--- src/rtl/neopixel_rx.sv ---
// WS2812 single-wire receiver: measures high/low pulse widths on a
// synchronized line and rebuilds 24-bit GRB words, one per LED slot.
module neopixel_rx #(
  parameter int HIGH_THRESH  = 30,
  parameter int MIN_HIGH     = 8,
  parameter int MAX_HIGH     = 55,
  parameter int LATCH_CYCLES = 2500,
  parameter int NUM_PIXELS   = 32,
  localparam int IW = $clog2(NUM_PIXELS)
) (
  input  logic          clock,
  input  logic          reset,
  input  logic          neo_in,
  output logic [23:0]   pixel_data,
  output logic          pixel_valid,
  output logic [IW-1:0] pixel_index,
  output logic          frame_done,
  output logic          bit_error,
  output logic          busy
);

  typedef enum logic [1:0] {
    WAIT_IDLE,
    IDLE,
    HIGH,
    LOW
  } state_t;

  localparam logic [11:0]   HI_T  = 12'(HIGH_THRESH);
  localparam logic [11:0]   MIN_H = 12'(MIN_HIGH);
  localparam logic [11:0]   MAX_H = 12'(MAX_HIGH);
  localparam logic [11:0]   LATCH = 12'(LATCH_CYCLES);
  localparam logic [IW-1:0] LAST  = IW'(NUM_PIXELS - 1);

  state_t        state_q, state_d;
  logic          s1_q, s_q;
  logic [11:0]   cnt_q, cnt_d, cnt_inc;
  logic [4:0]    bitcnt_q, bitcnt_d;
  logic [23:0]   shreg_q, shreg_d, word;
  logic [IW-1:0] slot_q, slot_d;
  logic          full_q, full_d;
  logic [23:0]   data_q, data_d;
  logic [IW-1:0] idx_q, idx_d;
  logic          valid_q, valid_d;
  logic          done_q, done_d;
  logic          err_q, err_d;
  logic          bit_v;

  always_comb begin
    state_d  = state_q;
    cnt_d    = cnt_q;
    bitcnt_d = bitcnt_q;
    shreg_d  = shreg_q;
    slot_d   = slot_q;
    full_d   = full_q;
    data_d   = data_q;
    idx_d    = idx_q;
    valid_d  = 1'b0;
    done_d   = 1'b0;
    err_d    = 1'b0;
    bit_v    = (cnt_q >= HI_T);
    word     = {shreg_q[22:0], bit_v};
    cnt_inc  = (cnt_q == 12'hfff) ? cnt_q : cnt_q + 12'd1;
    unique case (state_q)
      WAIT_IDLE: begin
        if (s_q) begin
          cnt_d = 12'd0;
        end else if (cnt_q == LATCH) begin
          state_d = IDLE;
        end else begin
          cnt_d = cnt_inc;
        end
      end
      IDLE: begin
        if (s_q) begin
          cnt_d   = 12'd1;
          state_d = HIGH;
        end
      end
      HIGH: begin
        if ((s_q && cnt_q >= MAX_H) || (!s_q && cnt_q < MIN_H)) begin
          err_d    = 1'b1;
          state_d  = WAIT_IDLE;
          cnt_d    = 12'd0;
          bitcnt_d = 5'd0;
          slot_d   = '0;
          full_d   = 1'b0;
        end else if (s_q) begin
          cnt_d = cnt_inc;
        end else begin
          shreg_d = word;
          cnt_d   = 12'd1;
          state_d = LOW;
          if (bitcnt_q == 5'd23) begin
            bitcnt_d = 5'd0;
            if (!full_q) begin
              data_d  = word;
              idx_d   = slot_q;
              valid_d = 1'b1;
              if (slot_q == LAST) full_d = 1'b1;
              else slot_d = slot_q + 1'b1;
            end
          end else begin
            bitcnt_d = bitcnt_q + 5'd1;
          end
        end
      end
      LOW: begin
        // Latch wins over a late rising edge once the low time is met.
        if (cnt_q == LATCH) begin
          done_d   = 1'b1;
          err_d    = (bitcnt_q != 5'd0);
          bitcnt_d = 5'd0;
          slot_d   = '0;
          full_d   = 1'b0;
          state_d  = IDLE;
        end else if (s_q) begin
          cnt_d   = 12'd1;
          state_d = HIGH;
        end else begin
          cnt_d = cnt_inc;
        end
      end
      default: state_d = WAIT_IDLE;
    endcase
  end

  always_ff @(posedge clock) begin
    if (reset) begin
      state_q  <= WAIT_IDLE;
      s1_q     <= 1'b0;
      s_q      <= 1'b0;
      cnt_q    <= 12'd0;
      bitcnt_q <= 5'd0;
      shreg_q  <= 24'd0;
      slot_q   <= '0;
      full_q   <= 1'b0;
      data_q   <= 24'd0;
      idx_q    <= '0;
      valid_q  <= 1'b0;
      done_q   <= 1'b0;
      err_q    <= 1'b0;
    end else begin
      state_q  <= state_d;
      s1_q     <= neo_in;
      s_q      <= s1_q;
      cnt_q    <= cnt_d;
      bitcnt_q <= bitcnt_d;
      shreg_q  <= shreg_d;
      slot_q   <= slot_d;
      full_q   <= full_d;
      data_q   <= data_d;
      idx_q    <= idx_d;
      valid_q  <= valid_d;
      done_q   <= done_d;
      err_q    <= err_d;
    end
  end

  assign pixel_data  = data_q;
  assign pixel_valid = valid_q;
  assign pixel_index = idx_q;
  assign frame_done  = done_q;
  assign bit_error   = err_q;
  assign busy        = (state_q != IDLE);

endmodule
--- config.mk ---
export PLATFORM = ihp-sg13g2
export DESIGN_NAME = neopixel_rx
export DESIGN_NICKNAME = d
export VERILOG_FILES = /design/src/rtl/neopixel_rx.sv
export SDC_FILE = /design/constraint.sdc
export NUM_CORES = 1
export LEC_CHECK = 0
export BUFFER_PORTS_ARGS = -buffer_cell sg13g2_buf_1
export CORE_MARGIN = 30
export CORE_UTILIZATION = 53
export CTS_CLUSTER_DIAMETER = 50
export DETAILED_ROUTE_END_ITERATION = 8
export PLACE_DENSITY = 0.78
export SYNTH_ARGS = -nofsm -noshare
export SYNTH_HDL_FRONTEND = slang
export SYNTH_SLANG_ARGS = --single-unit
--- constraint.sdc ---
create_clock -name clock -period 1.5 [get_ports clock]
set_clock_uncertainty 0.15 [all_clocks]
set_input_delay 0.225 -clock clock [delete_from_list [all_inputs] [get_ports clock]]
set_output_delay 0.225 -clock clock [all_outputs]
set_load 0.1 [all_outputs]
# Word-level counts from Yosys, hierarchy flattened

Index checks and enable logic that the tools add are counted.

Add/subtract/negate cells: 3
$lt $le $gt $ge: 3
Equal/unequal tests: 18
Muxes and demuxes: 39
Bitwise operators: 6
Reduce and logical (&&, ||, !) cells: 16

Operator list:

| operator                | number |
|---|---|
| $mux W12                | 8 |
| $pmux W12 S4            | 1 |
| $mux W5                 | 9 |
| $eq A12 B12 Y1 const B  | 2 |
| $pmux W5 S2             | 2 |
| $ne A3 B3 Y1 const B    | 5 |
| $add A12 B1 Y12 const B | 1 |
| $ge A12 B5 Y1 const B   | 1 |
| $ge A12 B6 Y1 const B   | 1 |
| $lt A12 B4 Y1 const B   | 1 |
| $mux W2                 | 6 |
| $reduce_and A3 Y1       | 4 |
| $add A5 B1 Y5 const B   | 2 |
| $eq A5 B5 Y1 const B    | 2 |
| $mux W1                 | 10 |
| $ne A2 B2 Y1 const B    | 5 |
| $pmux W2 S4             | 1 |
| $not A1 Y1              | 6 |
| $reduce_and A6 Y1       | 1 |
| $reduce_and A5 Y1       | 1 |
| $reduce_bool A5 Y1      | 1 |
| $reduce_or A5 Y1        | 1 |
| $eq A2 B2 Y1 const B    | 2 |
| $pmux W1 S2             | 2 |
| other kinds (9)         | 10 |

Register bits: 82
Output and inout bits: 33
Logic and storage cells: 98

# Logic depth before layout (Yosys ltp)

Gate-level depths: netlist (run 1).

Depth after elaboration: 7
Mapped depth: 9
Depth with buffers taken out: 6

# Worst setup path after synthesis (run 1)

No wires, ideal clock.

Path kind: flip-flop to flip-flop
Start: register state_q[1]
End: register cnt_q[7]
Arrival time: 1.380 ns
Required time: 1.227 ns
Slack: -0.154 ns
Cell stages (with the launch flop): 9
Buffers on the path: 2
Cells stage by stage: dfrbpq_1 buf_1 inv_1 nand2_1 and3_1 buf_1 a21oi_1 or2_1 a21oi_1

Cells in the longest elaborated chain, start to end: 3
Elaborated cells on any way between the ends: 9
Those cells by class: 6 x eq/ne; 1 x mux; 2 x reduce/logical

Ends and longest elaborated chain:

| element                                                              | line | RTL |
|---|---|---|
| start, declared                                                      | 35   | `state_t state_q, state_d;` |
| start signal, assigned                                               | 144  | `state_q <= state_d;` |
| $eq A2 B2 Y1, or another cell as far along                           | 64   | `unique case (state_q)` |
| $ne A2 B2 Y1 (no source line) / $ne A3 B3 Y1 (equally long branches) | --   |  |
| $reduce_and A3 Y1 (no source line)                                   | --   |  |
| end signal, assigned                                                 | 147  | `cnt_q <= cnt_d;` |
| end, declared                                                        | 37   | `logic [11:0] cnt_q, cnt_d, cnt_inc;` |

Parallel ways exist; a longest one is shown, timed or not.
A chain may end at the register's enable or synchronous reset.

# Worst setup path in the final report (run 1)

Start: register cnt_q[6]
End: register cnt_q[3]

Cells in the longest elaborated chain, start to end: 5
Elaborated cells on any way between the ends: 18
Those cells by class: 2 x order compare; 4 x eq/ne; 8 x mux; 4 x reduce/logical

Ends and longest elaborated chain:

| element                                                | line        | RTL |
|---|---|---|
| $ge A12 B6 Y1, or another cell as far along            | 81          | `if ((s_q && cnt_q >= MAX_H) \|\| (!s_q && cnt_q < MIN_H)) begin` |
| $logic_and A1 B1 Y1 / $mux W12 (equally long branches) | 81, 63      |  |
| $logic_or A1 B1 Y1, or another cell as far along       | 81          |  |
| $mux W12, on equally long branches                     | 81, 110, 66 |  |
| $pmux W12 S4                                           | 64          |  |

Parallel ways exist; a longest one is shown, timed or not. The select of a mux whose other input is x is not followed.

==> flow_metrics.py, run 1 <==
metrics = {
    "critical_path": {
        "rr_endpoint": "cnt_q[3]$_SDFFE_PP0P_",
        "critical_path.endpoint_type": "register",
        "setup.worst_path.class": "register to register",
        "timing.critical_path.fanout_max": 5,
        "critPathLaunchType": "register",
        "reg2reg_slack_ns": 0.06,
        "timing.critical_path.arrival_ns": 1.50,
        "number_of_cells_traversed_by_the_worst_register_to_register_path": 7,
        "worst-endpoint-required_ns": 1.56,
        "r2r_start": "cnt_q[6]$_SDFFE_PP0P_",
    },
    "timing": {
        "tightest_slew_ns": 0.441,
        "grt_setup_unrepaired": "yes",
        "max_freq_mhz": 693,
        "hold-worst-slack_ns": 0.0779,
        "report.final.setup_viol": 0,
        "hold_viol_final": 0,
        "finalSetupTns_ns": 0,
        "fin_crit_ns": 1.44,
        "final_min_period_over_clock_period_pct": 96.2,
        "fanout_violations": 1,
        "timing.max_slew.rel_slack_pct": 82.4,
        "slew_violations": 0,
    },
    "synthesis": {
        "post-synth-top-area-fraction_pct": 54.4,
        "synth-seq-area-share_pct": 54.4,
        "yosys.area_share.xor_xnor_pct": 0,
        "synth_area_leaders": "dfrbpq_1 (54%), nand2_1 (12%), a21oi_1 (8.7%), o21ai_1 (3.6%), buf_1 (2.5%)",
        "yosysUniqueCellTypes": 28,
        "synth-seq-cells": 82,
        "syn-mean-instance-area_um2": 15.5,
        "synth_flop_cell": "dfrbpq_1",
        "largest_family_of_logic_cells_by_synthesized_area": "simple AND/OR/NAND/NOR gates",
        "synthSimpleGateAreaFrac_pct": 26.3,
        "synth-compound-area-share_pct": 14.5,
        "mappedNetlistArea_mm2": 0.00738,
        "synthesis.instances": 477,
        "muxShareOfSynthArea_pct": 0,
        "yosys.area.top_type": "dfrbpq_1",
        "synth-warning-count": 1,
    },
    "place": {
        "globalplace.congestion": 0.476,
        "dp_cells": 630,
        "place_hpwl_um": 10300,
        "io_buffers": 35,
    },
    "final_layout": {
        "fin_cells": 671,
        "mostFrequentLayoutCell": "nand2_1",
        "final.fill_count": 666,
        "final_cell_mix": "nand2_1 (126), buf_1 (93), tiehi (82)",
        "layout.nets": 662,
        "number_of_diodes": 0,
        "final_layout_size_suffix_gt1_share_pct": 9.39,
        "synth_to_final_area_change_pct": 24.6,
        "post-route-util_pct": 66.7,
    },
    "drt": {
        "viasPerCell": 5.56,
        "drc": 0,
        "drt_iter0_drc": 216,
        "routed_wirelength_um": 13300,
        "number_of_vias_after_detailed_routing": 3734,
        "drtPass1Iterations": 4,
        "drt-wirelength-per-cell_um": 19.8,
        "route.antenna.remaining_nets": 0,
    },
    "outcome": {
        "failed_checks": "fanout limit",
        "outcome": "complete, but fails checks",
    },
    "floorplanning": {
        "number_of_placement_rows": 31,
        "initial_utilization_pct": 53.5,
        "floorplan.die_area_mm2": 0.0317,
        "area_of_the_core_mm2": 0.0138,
        "tap_cells": 0,
        "top_level_ports": 36,
        "die_width_um": 178,
        "die_height_um": 178,
    },
    "clock_network": {
        "cts_tree": "built",
        "clock_tree.buffer_depth": 2,
        "clk_transition_reported_paths_ns": 0.04,
        "numCtsBuffers": 17,
        "cts.htree.levels": 4,
        "clock-root-buffer": "buf_4",
        "tritoncts_num_sinks": 82,
        "clk_latency_ns": 0.34,
    },
    "grt": {
        "grt_pass1_wl_um": 21500,
        "first_global_vias": 3599,
        "grt_antenna_before_repair": 0,
        "largest_net_degree_at_the_start_of_global_routing": 17,
        "grtUsageTotal_pct": 5.81,
        "overflow": 0,
    },
    "job": {
        "max_cap_violations": 0,
    },
    "power_and_ir_drop": {
        "power_per_cell_area_mw_per_mm2": 487,
        "power.ir.vdd_worst_v": 0.0110,
        "cellLeakagePower_nw": 333,
    },
    "min_path": {
        "worst_hold_startpoint": "reset",
        "hold_path_class": "input pin to register",
        "hold_end": "frame_done$_SDFF_PP0_",
        "holdPathStages": 3,
    },
}
metal layers:
| layer | up-vias | GRT usage, % | wire (µm) |
|---|---|---|---|
| Metal1 | 1970 | - | - |
| Metal2 | 1623 | 15.9 | 7460 |
| Metal5 | - | 0 | 0 |
| Metal4 | 0 | 0.0992 | 674 |
| Metal3 | 141 | 8.14 | 5160 |
through the flow:
stage | power (mW) | setup WS (ns) | instance area (µm²)
2_1_floorplan | 3.06 | 0.0284 | 7970
3_3_place_gp | 3.08 | 0.0510 | 8520
3_5_place_dp | 3.08 | -0.0121 | 8520
4_1_cts | 4.51 | 0.00147 | 9030
5_1_grt | 4.61 | -0.0103 | 9190
6_report | 4.48 | 0.0577 | 9190
kinds of logic (layout without fill, tap and decap cells):
group,count (synthesis),after routing
buf+inv,49,162
simple gates,233,233
flops,82,82
other cells,1,82
compound gates,112,112
cells in the mapped netlist (2+ instances only):
cell type and count:
a21oi_1 71, a221oi_1 9, a22oi_1 2, and2_1 9, and3_1 4, and4_1 3
buf_1 25, buf_2 4, buf_4 2, dfrbpq_1 82, inv_1 18, nand2_1 127
nand2b_1 10, nand3_1 18, nand3b_1 2, nand4_1 5, nor2_1 23, nor2b_1 10
nor3_1 10, nor4_1 5, nor4_2 2, o21ai_1 29, or3_1 2
registers in the layout (all words and copies together) (netlist names), 2 cells and up:
signal / cells
shreg_q: 23
slot_q: 5
state_q: 2
cnt_q: 12
bitcnt_q: 5
pixel_index: 5
pixel_data: 24
how the worst max path moves through the flow:
| stage | start | end |
|---|---|---|
| finish | cnt_q[6]$_SDFFE_PP0P_ | cnt_q[3]$_SDFFE_PP0P_ |
| global route | cnt_q[11]$_SDFFE_PP0P_ | pixel_data[20]$_SDFFE_PP0P_ |
| CTS | cnt_q[7]$_SDFFE_PP0P_ | cnt_q[11]$_SDFFE_PP0P_ |
| detailed placement | cnt_q[7]$_SDFFE_PP0P_ | slot_q[3]$_SDFFE_PP0P_ |
| global placement | cnt_q[3]$_SDFFE_PP0P_ | cnt_q[10]$_SDFFE_PP0P_ |
| floorplan | cnt_q[7]$_SDFFE_PP0P_ | cnt_q[11]$_SDFFE_PP0P_ |
critical path: stages (launching register included):
cell and delay [ns]:
dfrbpq_2 0.20, nor4_2 0.21, buf_2 0.14, nand4_1 0.14
a221oi_1 0.18, buf_2 0.15, nand3_1 0.09, o21ai_1 0.05
power by group:
group          switching (mW)  total (mW)  internal [mW]
registers             0.00742        2.97           2.96
clock network           0.586        1.42          0.832
logic                  0.0666      0.0890         0.0224
timing repair:
item / in CTS / in global routing
pin swaps: 2 / 14
setup buffers: 1 / 8
endpoints found under the setup margin: 9 / 66
gates resized for setup: 4 / 30
hold buffers: 1 / 0
endpoints found under the hold margin: 1 / 0
layout make-up:
type / count / area [µm²] / share of cell area [%]
multi-input combinational: 345 / 3090 / 33.6
clock buffer: 17 / 392 / 4.26
sequential: 82 / 4030 / 43.8
inverter: 18 / 98.0 / 1.07
clock inverter: 14 / 76.2 / 0.829
timing repair buffer: 113 / 920 / 10.0
tie: 82 / 595 / 6.47
Note: power is estimated with default switching activity, not from simulation.
==> run 2, diff against run 1 <==
--- a/config.mk
+++ b/config.mk
@@ -6,11 +6,14 @@
 export NUM_CORES = 1
 export LEC_CHECK = 0
 export BUFFER_PORTS_ARGS = -buffer_cell sg13g2_buf_1
+export CELL_PAD_IN_SITES_DETAIL_PLACEMENT = 1
+export CELL_PAD_IN_SITES_GLOBAL_PLACEMENT = 1
 export CORE_MARGIN = 30
-export CORE_UTILIZATION = 53
+export CORE_UTILIZATION = 43
 export CTS_CLUSTER_DIAMETER = 50
+export CTS_CLUSTER_SIZE = 4
 export DETAILED_ROUTE_END_ITERATION = 8
-export PLACE_DENSITY = 0.78
+export PLACE_DENSITY = 0.79
 export SYNTH_ARGS = -nofsm -noshare
 export SYNTH_HDL_FRONTEND = slang
 export SYNTH_SLANG_ARGS = --single-unit
==> constraint.sdc (replaced) <==
create_clock -name clock -period 1.5 [get_ports clock]
set_clock_uncertainty 0.15 [all_clocks]
set_input_delay 0.15 -clock clock [delete_from_list [all_inputs] [get_ports clock]]
set_output_delay 0.15 -clock clock [all_outputs]
set_load 0.1 [all_outputs]
==> flow_metrics.py, run 2 (synthesis gave the netlist of run 1 again) <==
metrics = {
    "critical_path": {
        "setup.worst_path.class": "register to register",
        "cp_slowest_cell": "dfrbpq_2",
        "worst-endpoint-required_ns": 1.54,
        "critical_path_buf_inv_count": 2,
        "critPathLaunchType": "register",
        "crit_chain": "nand3_1, nor4_2, buf_2, buf_8, nand3_1, a21o_1, and2_2, a221oi_1",
        "crit_path_frequent_cell": "nand3_1",
        "timing.critical_path.arrival_ns": 1.55,
        "critical_path.endpoint_type": "register",
        "timing.critical_path.fanout_max": 6,
        "cpPeakStageDelay_ns": 0.20,
        "cpLargestDelayFamily": "simple AND/OR/NAND/NOR gates",
    },
    "place": {
        "postPlaceCellArea_mm2": 0.00857,
        "globalplace.congestion": 0.502,
        "preCtsSetupSlack_ns": -0.0686,
        "io_buffers": 35,
        "place_hpwl_um": 11900,
    },
    "job": {
        "max_cap_violations": 0,
    },
    "clock_network": {
        "clock-root-buffer": "buf_4",
        "tritoncts_num_sinks": 82,
        "clk_latency_ns": 0.33,
        "numCtsBuffers": 17,
        "cts.htree.levels": 4,
        "clock_tree.buffer_depth": 2,
        "clk_transition_reported_paths_ns": 0.04,
        "cts_tree": "built",
    },
    "final_layout": {
        "final_layout_size_suffix_gt1_share_pct": 10.2,
        "mostFrequentLayoutCell": "nand2_1",
        "layout.nets": 680,
        "largest_reg_flops": 24,
        "number_of_diodes": 0,
        "final_cell_mix": "nand2_1 (122), buf_1 (105), tiehi (82)",
        "fin_area_mm2": 0.00937,
        "final.fill_count": 1188,
        "synth_to_final_area_change_pct": 26.9,
    },
    "floorplanning": {
        "number_of_placement_rows": 34,
        "die_height_um": 191,
        "initial_utilization_pct": 44.0,
        "die_width_um": 191,
        "floorplan.die_area_mm2": 0.0365,
        "area_of_the_core_mm2": 0.0168,
        "tap_cells": 0,
        "top_level_ports": 36,
    },
    "grt": {
        "grt_pass1_wl_um": 24500,
        "grtUsageTotal_pct": 5.69,
        "largest_net_degree_at_the_start_of_global_routing": 17,
        "overflow": 0,
        "grt_antenna_before_repair": 0,
        "first_global_vias": 3892,
    },
    "drt": {
        "route.antenna.remaining_nets": 0,
        "drtPass1Iterations": 4,
        "drc": 0,
        "number_of_vias_after_detailed_routing": 3800,
        "drt_iter0_drc": 157,
        "drt-wirelength-per-cell_um": 22.4,
        "viasPerCell": 5.52,
        "routed_wirelength_um": 15500,
    },
    "timing": {
        "grt_setup_unrepaired": "yes",
        "report.final.setup_viol": 2,
        "hold-worst-slack_ns": 0.112,
        "fin_crit_ns": 1.51,
        "tightest_slew_ns": 0.442,
        "max_freq_mhz": 662,
        "slew_violations": 0,
        "hold_viol_final": 0,
        "final_min_period_over_clock_period_pct": 101,
        "timing.max_slew.rel_slack_pct": 82.4,
        "fanout_violations": 1,
        "worst_setup_slack_after_layout_ns": -0.0112,
    },
    "power_and_ir_drop": {
        "power_per_cell_area_mw_per_mm2": 482,
        "total_net_switching_power_uw": 691,
        "clock_power_share_pct": 32.0,
        "cell_internal_power_mw": 3.82,
        "power.ir.vdd_worst_v": 0.00716,
        "comb_power_share_pct": 2.2,
        "power.share.switching_pct": 15.3,
        "cellLeakagePower_nw": 431,
        "share_seq_of_total_power_pct": 65.8,
    },
    "outcome": {
        "failed_checks": "fanout limit, setup timing",
        "outcome": "complete, but fails checks",
    },
    "min_path": {
        "hold_path_class": "register to register",
    },
}
## run 2: layer usage
metal,wire (µm),vias to the layer above,GRT usage (%)
Metal2,9060,1710,15.7
Metal3,5870,80,7.83
Metal1,-,2010,-
Metal5,0,-,0
Metal4,537,0,0.0856
## run 2: repair_timing
action                                  4_1_cts  5_1_grt
setup buffers                                 6       15
resized for setup                             4       35
pin swaps                                     3       24
endpoints found under the setup margin       28       71
endpoints found under the hold margin         5        0
hold buffers                                  3        0
## run 2: area by class of cell
| type | count | area [µm²] | share of cell area, % |
|---|---|---|---|
| clock inverter | 14 | 76.2 | 0.813 |
| inverter | 18 | 98.0 | 1.05 |
| timing repair buffer | 131 | 1090 | 11.6 |
| clock buffer | 17 | 392 | 4.18 |
| tie | 82 | 595 | 6.35 |
| sequential | 82 | 4030 | 43.0 |
| multi-input combinational | 345 | 3090 | 33.0 |
## run 2: path summary, 6_finish.rpt
| check | start | to | slack, ns | cells after the start |
|---|---|---|---|---|
| min reg2reg | s1_q$_SDFF_PP0_ | s_q$_SDFF_PP0_ | 0.11 | 1 |
| max reg2reg | cnt_q[11]$_SDFFE_PP0P_ | cnt_q[10]$_SDFFE_PP0P_ | -0.01 | 8 |
| min | s1_q$_SDFF_PP0_ | s_q$_SDFF_PP0_ | 0.11 | 1 |
| max | cnt_q[11]$_SDFFE_PP0P_ | cnt_q[10]$_SDFFE_PP0P_ | -0.01 | 8 |
## run 2: metrics by stage
stage                TNS, ns  instances  power [mW]  utilization (%)
finish               -0.0125        689        4.52             55.8
global route          -0.906        689        4.65             55.8
CTS                 -0.00469        675        4.56             54.5
detailed placement     -1.02        635        3.09             51.1
global placement           0        634        3.09             51.0
floorplan                  0        558        3.06                -
## run 2: power groups by stage
stage / Sequential, mW / Combinational, mW / Clock, mW
floorplan: 3.00 / 0.0613 / 0
finish: 2.97 / 0.0992 / 1.45
detailed placement: 3.00 / 0.0883 / 0
global placement: 3.00 / 0.0846 / 0
global route: 2.97 / 0.113 / 1.57
CTS: 2.97 / 0.0938 / 1.49
==> run 3, diff against run 2 <==
--- a/config.mk
+++ b/config.mk
@@ -13,7 +13,9 @@
 export CTS_CLUSTER_DIAMETER = 50
 export CTS_CLUSTER_SIZE = 4
 export DETAILED_ROUTE_END_ITERATION = 8
+export GPL_ROUTABILITY_DRIVEN = 0
 export PLACE_DENSITY = 0.79
+export REMOVE_ABC_BUFFERS = 1
 export SYNTH_ARGS = -nofsm -noshare
 export SYNTH_HDL_FRONTEND = slang
 export SYNTH_SLANG_ARGS = --single-unit
==> flow_metrics.py, run 3 (synthesis gave the netlist of run 1 again) <==
metrics = {
    "min_path": {
        "hold_end": "s_q$_SDFF_PP0_",
        "hold_path_class": "register to register",
        "worst_hold_startpoint": "s1_q$_SDFF_PP0_",
        "holdPathStages": 1,
    },
    "clock_network": {
        "clock_tree.buffer_depth": 2,
        "cts_tree": "built",
        "clock-root-buffer": "buf_4",
        "numCtsBuffers": 17,
        "cts.htree.levels": 4,
        "clk_transition_reported_paths_ns": 0.04,
        "tritoncts_num_sinks": 82,
        "clk_latency_ns": 0.33,
    },
    "timing": {
        "final_min_period_over_clock_period_pct": 100,
        "tightest_slew_ns": 0.448,
        "finalSetupTns_ns": -0.00914,
        "max_freq_mhz": 664,
        "fanout_violations": 1,
        "hold_viol_final": 0,
        "slew_violations": 0,
        "timing.max_slew.rel_slack_pct": 82.1,
        "fin_crit_ns": 1.51,
        "report.final.setup_viol": 2,
        "grt_setup_unrepaired": "yes",
        "worst_setup_slack_after_layout_ns": -0.00633,
    },
    "critical_path": {
        "reg2reg_slack_ns": -0.006,
        "number_of_cells_traversed_by_the_worst_register_to_register_path": 9,
        "worst-endpoint-required_ns": 1.55,
        "critPathLaunchType": "register",
        "timing.critical_path.fanout_max": 4,
        "timing.critical_path.arrival_ns": 1.56,
        "critical_path.endpoint_type": "register",
        "r2r_start": "cnt_q[11]$_SDFFE_PP0P_",
        "rr_endpoint": "bitcnt_q[3]$_SDFFE_PP0P_",
        "critPathLaunch": "cnt_q[11]$_SDFFE_PP0P_",
        "setup.worst_path.class": "register to register",
    },
    "drt": {
        "number_of_vias_after_detailed_routing": 3794,
        "drc": 0,
        "drtPass1Iterations": 4,
        "viasPerCell": 5.49,
        "drt_iter0_drc": 133,
        "routed_wirelength_um": 15700,
        "drt-wirelength-per-cell_um": 22.7,
        "route.antenna.remaining_nets": 0,
    },
    "floorplanning": {
        "die_height_um": 191,
        "number_of_placement_rows": 34,
        "area_of_the_core_mm2": 0.0168,
        "floorplan.die_area_mm2": 0.0365,
        "initial_utilization_pct": 44.0,
        "top_level_ports": 36,
        "die_width_um": 191,
        "tap_cells": 0,
    },
    "final_layout": {
        "layout.nets": 682,
        "post-route-util_pct": 56.0,
        "mostFrequentLayoutCell": "nand2_1",
        "final_cell_mix": "nand2_1 (126), buf_1 (100), tiehi (82)",
        "number_of_diodes": 0,
        "largest_reg_flops": 24,
        "final_layout_size_suffix_gt1_share_pct": 10.6,
        "synth_to_final_area_change_pct": 27.3,
    },
    "power_and_ir_drop": {
        "cell_internal_power_mw": 3.82,
        "clock_power_share_pct": 31.9,
        "power.ir.vdd_worst_v": 0.00924,
        "power.share.switching_pct": 15.3,
        "cellLeakagePower_nw": 425,
        "total_net_switching_power_uw": 688,
        "comb_power_share_pct": 2.2,
        "share_seq_of_total_power_pct": 65.9,
        "power_per_cell_area_mw_per_mm2": 480,
    },
    "place": {
        "io_buffers": 35,
        "preCtsSetupSlack_ns": -0.0250,
        "place_hpwl_um": 11900,
    },
    "grt": {
        "grt_antenna_before_repair": 0,
        "grt_pass1_wl_um": 25100,
        "grtUsageTotal_pct": 5.88,
        "largest_net_degree_at_the_start_of_global_routing": 17,
        "overflow": 0,
        "first_global_vias": 4005,
    },
    "outcome": {
        "outcome": "complete, but fails checks",
        "failed_checks": "fanout limit, setup timing",
    },
    "job": {
        "max_cap_violations": 0,
    },
}
## run 3: changes by cell type in the layout (fill, tap and decap cells not counted), sizes merged
cell,before,now
dlygate4sd3,3,2
buf,145,148
## run 3: power by group through the flow
stage | sequential [mW] | combinational, mW | clock [mW]
final | 2.97 | 0.0991 | 1.44
after global routing | 2.97 | 0.113 | 1.57
after CTS | 2.97 | 0.0911 | 1.48
after detailed placement | 3.00 | 0.0875 | 0
after global placement | 3.00 | 0.0852 | 0
after floorplan | 3.00 | 0.0435 | 0
## run 3: worst max path at each step
stage                     depth (start not counted)                         end
after floorplan                                   6  pixel_data[0]$_SDFFE_PP0P_
after global placement                            6      slot_q[2]$_SDFFE_PP0P_
after detailed placement                          7      slot_q[1]$_SDFFE_PP0P_
after CTS                                        10       cnt_q[2]$_SDFFE_PP0P_
after global routing                              6      slot_q[4]$_SDFFE_PP0P_
final                                             9    bitcnt_q[3]$_SDFFE_PP0P_
## run 3: timing repair
action,4_1_cts,5_1_grt
resized for setup,5,36
endpoints found under the setup margin,15,63
hold buffers,2,0
setup buffers,6,8
hold endpoints to repair,2,0
pin swaps,3,14
## run 3: stage by stage
stage,cell area [µm²],hold WS (ns),instances,power [mW]
floorplan,7720,0.0527,527,3.05
global placement,8650,0.104,644,3.09
detailed placement,8650,0.107,644,3.09
CTS,9210,0.119,683,4.54
global route,9390,0.136,691,4.65
finish,9390,0.116,691,4.51
## run 3: worst max-delay path, cell delays in order (launching register included)
cell and delay (ns):
dfrbpq_2 0.19, buf_2 0.08, nor4_2 0.18, buf_2 0.14, and4_1 0.17, a22oi_1 0.12
buf_2 0.14, nor2b_1 0.07, nor2_1 0.06, o21ai_1 0.09
## run 3: final cells by class
type	count	area, µm²
repair buffers	133	1120
inverters	18	98.0
tie cells	82	595
fillers	1201	7380
multi-input cells	345	3090
clock buffers	17	392
clock inverters	14	76.2
flip-flops and latches	82	4020
## run 3: metal layers
layer / vias to the layer above / share of wire (%) / global-route usage (%) / wire, µm
Metal5: - / 0 / 0 / 0
Metal4: 0 / 1.9 / 0 / 304
Metal3: 48 / 38 / 8.12 / 6000
Metal2: 1735 / 60 / 16.3 / 9370
Metal1: 2011 / - / - / -
